**src/rtl/digit_serial_addsub_if.sv**
```systemverilog
// Handshake/operand/result bundle for digit_serial_addsub.
// REF_CHECK_EN adds the reference-adder outputs sumk, coutk and err.
interface digit_serial_addsub_if #(
    parameter int N = 64
);
    logic         start;
    logic         mode;
    logic [N-1:0] inp1;
    logic [N-1:0] inp2;
    logic         busy;
    logic         done;
    logic [N-1:0] sum;
    logic         cout;
    logic         ovf;
`ifdef REF_CHECK_EN
    logic [N-1:0] sumk;
    logic         coutk;
    logic         err;

    modport master (output start, mode, inp1, inp2,
                    input  busy, done, sum, cout, ovf, sumk, coutk, err);
    modport slave  (input  start, mode, inp1, inp2,
                    output busy, done, sum, cout, ovf, sumk, coutk, err);
`else
    modport master (output start, mode, inp1, inp2,
                    input  busy, done, sum, cout, ovf);
    modport slave  (input  start, mode, inp1, inp2,
                    output busy, done, sum, cout, ovf);
`endif
endinterface

```
**src/rtl/digit_serial_addsub.sv**
```systemverilog
// Digit-serial two's-complement add/sub, D bits per clock, N/D cycles per operation.
// Optional REF_CHECK_EN adds a single-cycle reference adder and a sticky mismatch flag.
//
// state | meaning
// IDLE  | waiting for start; operands captured on accept
// RUN   | one digit added per clock, N/D clocks total
// DONE  | done pulse cycle, busy still high
module digit_serial_addsub #(
    parameter int N = 64,
    parameter int D = 4
) (
    input logic                  clk,
    input logic                  rst,
    digit_serial_addsub_if.slave bus
);
    if ((D < 1) || (D > N) || ((N % D) != 0)) begin : g_bad_param
        $fatal(1, "digit_serial_addsub: D must divide N and lie in 1..N");
    end

    localparam int NDIG = N / D;
    localparam int CW   = (NDIG > 1) ? $clog2(NDIG) : 1;
    localparam logic [CW-1:0] LAST = CW'(NDIG - 1);

    typedef enum logic [1:0] {IDLE, RUN, DONE} state_t;

    state_t        state;
    logic [N-1:0]  a_q, b_q, a_nxt, b_nxt, full;
    logic          carry_q;
    logic [CW-1:0] cnt_q;
    logic [N-1:0]  sum_q;
    logic          cout_q, ovf_q, busy_q, done_q;
    logic [D:0]    dsum;
    logic [D-1:0]  s_d;
    logic          c_d;

    assign dsum = {1'b0, a_q[D-1:0]} + {1'b0, b_q[D-1:0]} + {{D{1'b0}}, carry_q};
    assign s_d  = dsum[D-1:0];
    assign c_d  = dsum[D];

    // Earlier digits live in work_q; full is the result as it stands after this digit.
    if (D == N) begin : g_full
        assign a_nxt = '0;
        assign b_nxt = '0;
        assign full  = s_d;
    end else begin : g_part
        logic [N-D-1:0] work_q;
        assign a_nxt = {{D{1'b0}}, a_q[N-1:D]};
        assign b_nxt = {{D{1'b0}}, b_q[N-1:D]};
        assign full  = {s_d, work_q};
        always_ff @(posedge clk) begin
            if (rst)
                work_q <= '0;
            else if (state == RUN)
                work_q <= full[N-1:D];
        end
    end

    // On the last digit a_q/b_q[D-1] are the operand sign bits.
    always_ff @(posedge clk) begin
        if (rst) begin
            state   <= IDLE;
            a_q     <= '0;
            b_q     <= '0;
            carry_q <= 1'b0;
            cnt_q   <= '0;
            sum_q   <= '0;
            cout_q  <= 1'b0;
            ovf_q   <= 1'b0;
            busy_q  <= 1'b0;
            done_q  <= 1'b0;
        end else begin
            case (state)
                IDLE: begin
                    done_q <= 1'b0;
                    if (bus.start) begin
                        a_q     <= bus.inp1;
                        b_q     <= bus.mode ? ~bus.inp2 : bus.inp2;
                        carry_q <= bus.mode;
                        cnt_q   <= '0;
                        busy_q  <= 1'b1;
                        state   <= RUN;
                    end
                end
                RUN: begin
                    a_q     <= a_nxt;
                    b_q     <= b_nxt;
                    carry_q <= c_d;
                    cnt_q   <= cnt_q + CW'(1);
                    if (cnt_q == LAST) begin
                        sum_q  <= full;
                        cout_q <= c_d;
                        ovf_q  <= (a_q[D-1] == b_q[D-1]) && (s_d[D-1] != a_q[D-1]);
                        done_q <= 1'b1;
                        state  <= DONE;
                    end
                end
                DONE: begin
                    done_q <= 1'b0;
                    busy_q <= 1'b0;
                    state  <= IDLE;
                end
                default: state <= IDLE;
            endcase
        end
    end

    assign bus.sum  = sum_q;
    assign bus.cout = cout_q;
    assign bus.ovf  = ovf_q;
    assign bus.busy = busy_q;
    assign bus.done = done_q;

`ifdef REF_CHECK_EN
    logic [N-1:0] sumk_q;
    logic         coutk_q, err_q;

    always_ff @(posedge clk) begin
        if (rst) begin
            sumk_q  <= '0;
            coutk_q <= 1'b0;
            err_q   <= 1'b0;
        end else begin
            if (state == IDLE && bus.start)
                {coutk_q, sumk_q} <= {1'b0, bus.inp1}
                                   + {1'b0, (bus.mode ? ~bus.inp2 : bus.inp2)}
                                   + {{N{1'b0}}, bus.mode};
            if (state == DONE && ({cout_q, sum_q} != {coutk_q, sumk_q}))
                err_q <= 1'b1;
        end
    end

    assign bus.sumk  = sumk_q;
    assign bus.coutk = coutk_q;
    assign bus.err   = err_q;
`endif
endmodule
```
**src/flat_wrapper.sv**
```systemverilog
// flat-port wrapper written by rule: the top's interface ports become plain ports
module digit_serial_addsub_flat 
#(
    parameter int N = 64,
    parameter int D = 4
)
  (clk, rst, bus_start, bus_mode, bus_inp1, bus_inp2, bus_busy, bus_done, bus_sum, bus_cout, bus_ovf);
  digit_serial_addsub_if #(.N(N)) bus_i ();
  input logic clk;
  input logic rst;
  input wire logic [$bits(bus_i.start)-1:0] bus_start;
  input wire logic [$bits(bus_i.mode)-1:0] bus_mode;
  input wire logic [$bits(bus_i.inp1)-1:0] bus_inp1;
  input wire logic [$bits(bus_i.inp2)-1:0] bus_inp2;
  output wire logic [$bits(bus_i.busy)-1:0] bus_busy;
  output wire logic [$bits(bus_i.done)-1:0] bus_done;
  output wire logic [$bits(bus_i.sum)-1:0] bus_sum;
  output wire logic [$bits(bus_i.cout)-1:0] bus_cout;
  output wire logic [$bits(bus_i.ovf)-1:0] bus_ovf;
  assign bus_i.start = bus_start;
  assign bus_i.mode = bus_mode;
  assign bus_i.inp1 = bus_inp1;
  assign bus_i.inp2 = bus_inp2;
  assign bus_busy = bus_i.busy;
  assign bus_done = bus_i.done;
  assign bus_sum = bus_i.sum;
  assign bus_cout = bus_i.cout;
  assign bus_ovf = bus_i.ovf;
  digit_serial_addsub #(.N(N), .D(D)) u_core (.clk(clk), .rst(rst), .bus(bus_i));
endmodule
```
**config.mk**
```make
export PLATFORM = ihp-sg13g2
export DESIGN_NAME = digit_serial_addsub_flat
export DESIGN_NICKNAME = d
export VERILOG_FILES = /design/src/rtl/digit_serial_addsub_if.sv /design/src/rtl/digit_serial_addsub.sv /design/src/flat_wrapper.sv
export SDC_FILE = /design/constraint.sdc
export NUM_CORES = 1
export LEC_CHECK = 0
export ABC_CLOCK_PERIOD_IN_PS = 1200
export BUFFER_PORTS_ARGS = -buffer_cell sg13g2_buf_2
export CORE_ASPECT_RATIO = 0.8
export CORE_MARGIN = 25
export CORE_UTILIZATION = 40
export CTS_CLUSTER_DIAMETER = 150
export DETAILED_ROUTE_END_ITERATION = 10
export GPL_ROUTABILITY_DRIVEN = 1
export HOLD_SLACK_MARGIN = 0.1
export PLACE_DENSITY = 0.59
export SLEW_MARGIN = 15
export SYNTH_ARGS = -nofsm -noshare
export SYNTH_HDL_FRONTEND = slang
export SYNTH_SLANG_ARGS = --single-unit
```
**constraint.sdc**
```tcl
create_clock -name clk -period 1.2 [get_ports clk]
set_input_delay 0.06 -clock clk [delete_from_list [all_inputs] [get_ports clk]]
set_output_delay 0.06 -clock clk [all_outputs]
set_load 0.02 [all_outputs]
```
==> impl_metrics.env, run 1 <==
export IMPL_initial_core_util=0.4072
export IMPL_grt_start_max_net_pins=9
export IMPL_clk_latency_ns=0.31
export IMPL_synth_cell_area_mm2=0.02313
export IMPL_final_area_mm2=0.03181
export IMPL_cp_required_ns=1.38
export IMPL_drv_fanout=0
export IMPL_die_x_um=318.8
export IMPL_insertedDiodeCount=0
export IMPL_clk_pin_slew_worst_paths_ns=0.03
export IMPL_ctsHtreeMaxLevel=3
export IMPL_grt_overflow=0
export IMPL_wirelength_mm=50.37
export IMPL_synth_area_per_cell_um2=17.43
export IMPL_ys_seq_elements=263
export IMPL_slew_violations=0
export IMPL_drtIter0Drc=643
export IMPL_placed_area_mm2=0.02754
export IMPL_areaGrowthSynthToFinish_pct=37.55
export IMPL_power_density_mw_per_mm2=705.4
export IMPL_cts_tree="done"
export IMPL_crit_fanout=8
export IMPL_final_common_cell="nand2_1"
export IMPL_place_hpwl_mm=37.63
export IMPL_critPathCaptureType="register"
export IMPL_port_buffers=199
export IMPL_antenna_found_initial=0
export IMPL_core_mm2=0.05680
export IMPL_cts_made_buffers=42
export IMPL_rows=56
export IMPL_vias_per_cell=5.257
export IMPL_track_usage=0.07723
export IMPL_grt_pass1_wl_mm=77.95
export IMPL_slew_headroom=0.8977
export IMPL_placed_cells=1867
export IMPL_hold_path_class="input pin to register"
export IMPL_clock_sinks=263
export IMPL_outcome="complete, no violations"
export IMPL_leakage_nw=1788
export IMPL_synth_distinct_cells=33
export IMPL_root_buffer="buf_8"
export IMPL_ir_drop_mv=13.63
export IMPL_drt_wirelength_per_cell_um=24.55
export IMPL_dieArea_mm2=0.08452
export IMPL_slowest_delay_ns=0.22
export IMPL_worstMarginPinSlew_ns=0.2566
export IMPL_setup_worst_path_start_class="register"
export IMPL_vias=10790
export IMPL_ys_flop_type="dfrbpq_1"
export IMPL_final_cell_mix="nand2_1 (306), tiehi (263), dfrbpq_1 (260)"
export IMPL_max_cap_violations=0
export IMPL_clock_skew_ns=0.01137
export IMPL_max_freq_mhz=875.5
export IMPL_first_pass_iters=4
export IMPL_hold_violations=0
export IMPL_tns_ns=0
export IMPL_path_delay_family="simple AND/OR/NAND/NOR gates"
export IMPL_crit_arrival_ns=1.32
export IMPL_final_cells=2052
export IMPL_synthCells=1327
export IMPL_io_pin_count=200
export IMPL_place_gp_congestion=0.5241
export IMPL_well_tap_count=0
export IMPL_slowest_stage="dfrbpq_1"
export IMPL_drc=0
export IMPL_critical_path_class="register to register"
export IMPL_grt_pass1_vias=11610
export IMPL_final_min_clock_period_ns=1.142
export IMPL_num_nets_final=2178
export IMPL_fp_dieH_um=265.1
export IMPL_cts_max_path_buffers=3
export IMPL_crit_chain="nand4_1 > nor2_2 > buf_8 > buf_1 > nand2_1 > a21oi_1 > nor3_2"
export IMPL_nFillCells=3041
export IMPL_setup_viol_count_final=0
export IMPL_ys_seq_area_frac=0.5571
export IMPL_min_period_over_period=0.9518
export IMPL_crit_buf_inv=2
export IMPL_yosysWarnings=1
export IMPL_antenna_left=0
export IMPL_layout_drive_gt1_share=0.1701
[final timing paths]
path,from,depth (start not counted),endpoint,slack (ns)
worst max-delay path,u_core.cnt_q[2],7,u_core.bus.ovf,0.06
worst min-delay path,bus_mode,4,u_core.b_q[52],0.13
worst max register to register,u_core.cnt_q[2],7,u_core.bus.ovf,0.06
worst min register to register,u_core.g_part.work_q[3],2,u_core.bus.sum[3],0.29
[layer usage]
metal / global-route usage / vias up / routed length [um]
Metal5: 0 / - / 0
Metal2: 0.1910 / 4821 / 27290
Metal1: - / 5850 / -
Metal3: 0.1230 / 116 / 22130
Metal4: 0.002545 / 0 / 938
[synth_stat cells, types with 6 or more instances]
master | instances | area (um^2)
a21oi_1 | 190 | 1724
buf_2 | 44 | 399.2
xor2_1 | 67 | 972.5
buf_1 | 42 | 304.8
mux2_1 | 61 | 1107
o21ai_1 | 10 | 90.72
dfrbpq_1 | 263 | 12880
a22oi_1 | 70 | 759.4
nand3_1 | 6 | 54.43
buf_4 | 13 | 188.7
nand2_1 | 306 | 2221
nor3_1 | 63 | 571.5
nor2_1 | 140 | 1016
buf_8 | 14 | 330.2
[cell type report]
| cell class | instances | area, um^2 | area share |
|---|---|---|---|
| Timing Repair Buffer | 528 | 6031 | 0.1896 |
| Clock buffer | 49 | 2027 | 0.06370 |
| Clock inverter | 1 | 5.443 | 0.0001711 |
| Multi-Input combinational cell | 945 | 8936 | 0.2809 |
| Tie cell | 263 | 1909 | 0.06000 |
| Inverter | 3 | 16.33 | 0.0005133 |
| Sequential cell | 263 | 12890 | 0.4052 |
[report_power, final]
part,internal (mW),switching [mW],total (mW)
Clock,5.37,2.69,8.07
Combinational,0.982,0.908,1.89
Sequential,12.3,0.148,12.5
Total,18.7,3.75,22.4
[repair_timing]
item,4_1_cts,5_1_grt
hold buffers,130,0
setup buffers,0,5
gates resized for setup,4,23
setup endpoints to repair,16,182
pin swaps,0,3
endpoints found under the hold margin,130,0
[sequential cells by signal, indices dropped and copies added, names as in the netlist]
name                  flops
u_core.bus.busy           1
u_core.state              2
u_core.b_q               64
u_core.bus.ovf            1
u_core.bus.cout           1
u_core.cnt_q              4
u_core.bus.sum           64
u_core.bus.done           1
u_core.carry_q            1
u_core.g_part.work_q     60
u_core.a_q               64
[logic make-up (layout without fill, tap and decap cells)]
group	Yosys count	in the layout	synth area share
muxes	61	61	0.04786
and+or+nand+nor	539	539	0.1790
xor gates and xnor gates	71	71	0.04456
buffers and inverters	118	581	0.05751
DFF	263	263	0.5571
other	1	263	0.0003138
AOI/OAI and AO/OA	274	274	0.1137
[through the flow]
| stage | power (mW) | setup slack, ns | hold slack, ns | util |
|---|---|---|---|---|
| 2_1_floorplan | 13.55 | 0.2154 | 0.1743 | - |
| 3_3_place_gp | 14.14 | -0.02052 | 0.2485 | 0.4848 |
| 3_5_place_dp | 14.16 | -0.02399 | 0.2454 | 0.4848 |
| 4_1_cts | 22.54 | -0.0003489 | 0.1202 | 0.5582 |
| 5_1_grt | 23.12 | -0.008048 | 0.1346 | 0.5601 |
| 6_report | 22.44 | 0.05785 | 0.1347 | 0.5601 |
[tightest hold or removal path, cell delays in order]
cell,delay [ns]
buf_2,0.12
xor2_1,0.08
a22oi_1,0.06
a21oi_1,0.07
No activity file was read; power rests on OpenSTA's default activity.
==> inputs of run 2 (changes only) <==
--- a/config.mk
+++ b/config.mk
@@ -8,13 +8,13 @@
 export ABC_CLOCK_PERIOD_IN_PS = 1200
 export BUFFER_PORTS_ARGS = -buffer_cell sg13g2_buf_2
 export CORE_ASPECT_RATIO = 0.8
-export CORE_MARGIN = 25
 export CORE_UTILIZATION = 40
 export CTS_CLUSTER_DIAMETER = 150
 export DETAILED_ROUTE_END_ITERATION = 10
 export GPL_ROUTABILITY_DRIVEN = 1
 export HOLD_SLACK_MARGIN = 0.1
 export PLACE_DENSITY = 0.59
+export RECOVER_POWER = 25
 export SLEW_MARGIN = 15
 export SYNTH_ARGS = -nofsm -noshare
 export SYNTH_HDL_FRONTEND = slang
==> impl_metrics.env, run 2 (same netlist as run 1, synthesis figures left out) <==
export IMPL_crit_arrival_ns=1.30
export IMPL_startpoint="bus_start"
export IMPL_final_cells=2059
export IMPL_port_buffers=199
export IMPL_insertedDiodeCount=0
export IMPL_cts_made_buffers=42
export IMPL_ir_drop_mv=21.15
export IMPL_p_sw_frac=0.1660
export IMPL_drv_fanout=0
export IMPL_hold_violations=0
export IMPL_clk_pin_slew_worst_paths_ns=0.03
export IMPL_power_density_mw_per_mm2=705.4
export IMPL_initial_core_util=0.4072
export IMPL_r2r_end="u_core.g_part.work_q[44]"
export IMPL_layout_drive_gt1_share=0.1433
export IMPL_pre_cts_slack_ns=-0.002728
export IMPL_antenna_left=0
export IMPL_placed_cells=1872
export IMPL_slew_violations=0
export IMPL_track_usage=0.08294
export IMPL_setup_viol_count_final=0
export IMPL_critical_path_class="input pin to register"
export IMPL_slew_headroom=0.9198
export IMPL_drc=0
export IMPL_rsz0062_at_grt="true"
export IMPL_reg2reg_depth=8
export IMPL_worstMarginPinSlew_ns=0.2011
export IMPL_areaGrowthSynthToFinish_pct=37.33
export IMPL_clk_latency_ns=0.31
export IMPL_dieArea_mm2=0.07598
export IMPL_first_pass_iters=6
export IMPL_switchingPower_mw=3.719
export IMPL_placed_area_mm2=0.02757
export IMPL_reg2reg_from="u_core.state[1]"
export IMPL_vias=10750
export IMPL_final_min_clock_period_ns=1.124
export IMPL_root_buffer="buf_8"
export IMPL_grt_pass1_vias=11540
export IMPL_power_total_mw=22.40
export IMPL_antenna_found_initial=0
export IMPL_io_pin_count=200
export IMPL_rows=56
export IMPL_drtIter0Drc=490
export IMPL_grt_overflow=0
export IMPL_final_common_cell="nand2_1"
export IMPL_core_mm2=0.05680
export IMPL_num_nets_final=2185
export IMPL_grt_pass1_wl_mm=76.18
export IMPL_well_tap_count=0
export IMPL_leakage_nw=1772
export IMPL_min_period_over_period=0.9367
export IMPL_r2r_setup_slack_ns=0.09
export IMPL_max_cap_violations=0
export IMPL_clock_sinks=263
export IMPL_tns_ns=0
export IMPL_cts_tree="done"
export IMPL_clock_skew_ns=0.01022
export IMPL_crit_fanout=8
export IMPL_fp_dieH_um=250.1
export IMPL_ctsHtreeMaxLevel=3
export IMPL_final_area_mm2=0.03176
export IMPL_drt_wirelength_per_cell_um=23.45
export IMPL_fin_util=0.5592
export IMPL_critPathCaptureType="register"
export IMPL_hold_ws_ns=0.1447
export IMPL_pwr_share_clk=0.359
export IMPL_crit_path_end="u_core.b_q[43]"
export IMPL_hold_path_class="input pin to register"
export IMPL_p_int_mw=18.68
export IMPL_place_hpwl_mm=36.48
export IMPL_final_cell_mix="nand2_1 (306), tiehi (263), dfrbpq_1 (261)"
export IMPL_combinationalPowerShare=0.084
export IMPL_worst_slack_ns=0.07595
export IMPL_vias_per_cell=5.220
export IMPL_place_gp_congestion=0.5162
export IMPL_seq_power_share=0.557
export IMPL_cts_max_path_buffers=3
export IMPL_wirelength_mm=48.28
export IMPL_max_freq_mhz=889.6
export IMPL_setup_worst_path_start_class="input pin"
export IMPL_cp_required_ns=1.38
export IMPL_grt_start_max_net_pins=9
export IMPL_die_x_um=303.8
export IMPL_outcome="complete, no violations"
==> run 2: what timing repair did <==
action                                 CTS  global route
pin swaps                                0             4
cloned                                   0             0
endpoints found under the hold margin  130             0
hold buffers                           131             0
setup buffers                            0             6
resized for setup                        1            28
setup endpoints to repair                4           190
==> run 2: worst min-delay path by stage <==
stage,startpoint,to,slack (ns),depth (start not counted)
detailed placement,bus_inp1[62],u_core.a_q[62],0.25,3
floorplan,bus_inp1[60],u_core.a_q[60],0.17,2
finish,rst,u_core.a_q[13],0.14,3
global route,rst,u_core.a_q[8],0.13,3
CTS,rst,u_core.a_q[8],0.12,3
global placement,bus_inp1[61],u_core.a_q[61],0.25,3
==> run 2: metal layers <==
layer	share of wire	routed length [um]	track usage	vias to the layer above
Metal1	-	-	-	5858
Metal2	0.54	26080	0.2029	4775
Metal3	0.45	21590	0.1357	113
Metal5	0.00014	7	0	-
Metal4	0.013	604	0.0004578	2
==> run 2: cell type report <==
class | count | area (um^2)
Fill cell | 3095 | 25040
Sequential cell | 263 | 12890
Multi-Input combinational cell | 945 | 8943
Timing Repair Buffer | 535 | 5973
Clock buffer | 49 | 2027
Tie cell | 263 | 1909
Inverter | 3 | 16.33
Clock inverter | 1 | 5.443
==> run 2: critical path: stages <==
cell	delay (ns)
dlygate4sd3_1	0.36
buf_2	0.10
nor2b_1	0.14
and2_1	0.18
buf_8	0.12
buf_1	0.16
a22oi_1	0.09
a21oi_1	0.09
==> run 2: power groups by stage <==
stage                     sequential [mW]  combinational (mW)  clock, mW
after detailed placement             12.6                1.57          0
final                                12.5                1.88       8.05
after global routing                 12.5                2.08       8.50
after floorplan                      12.5                1.03          0
after global placement               12.6                1.55          0
after CTS                            12.5                1.84       8.17
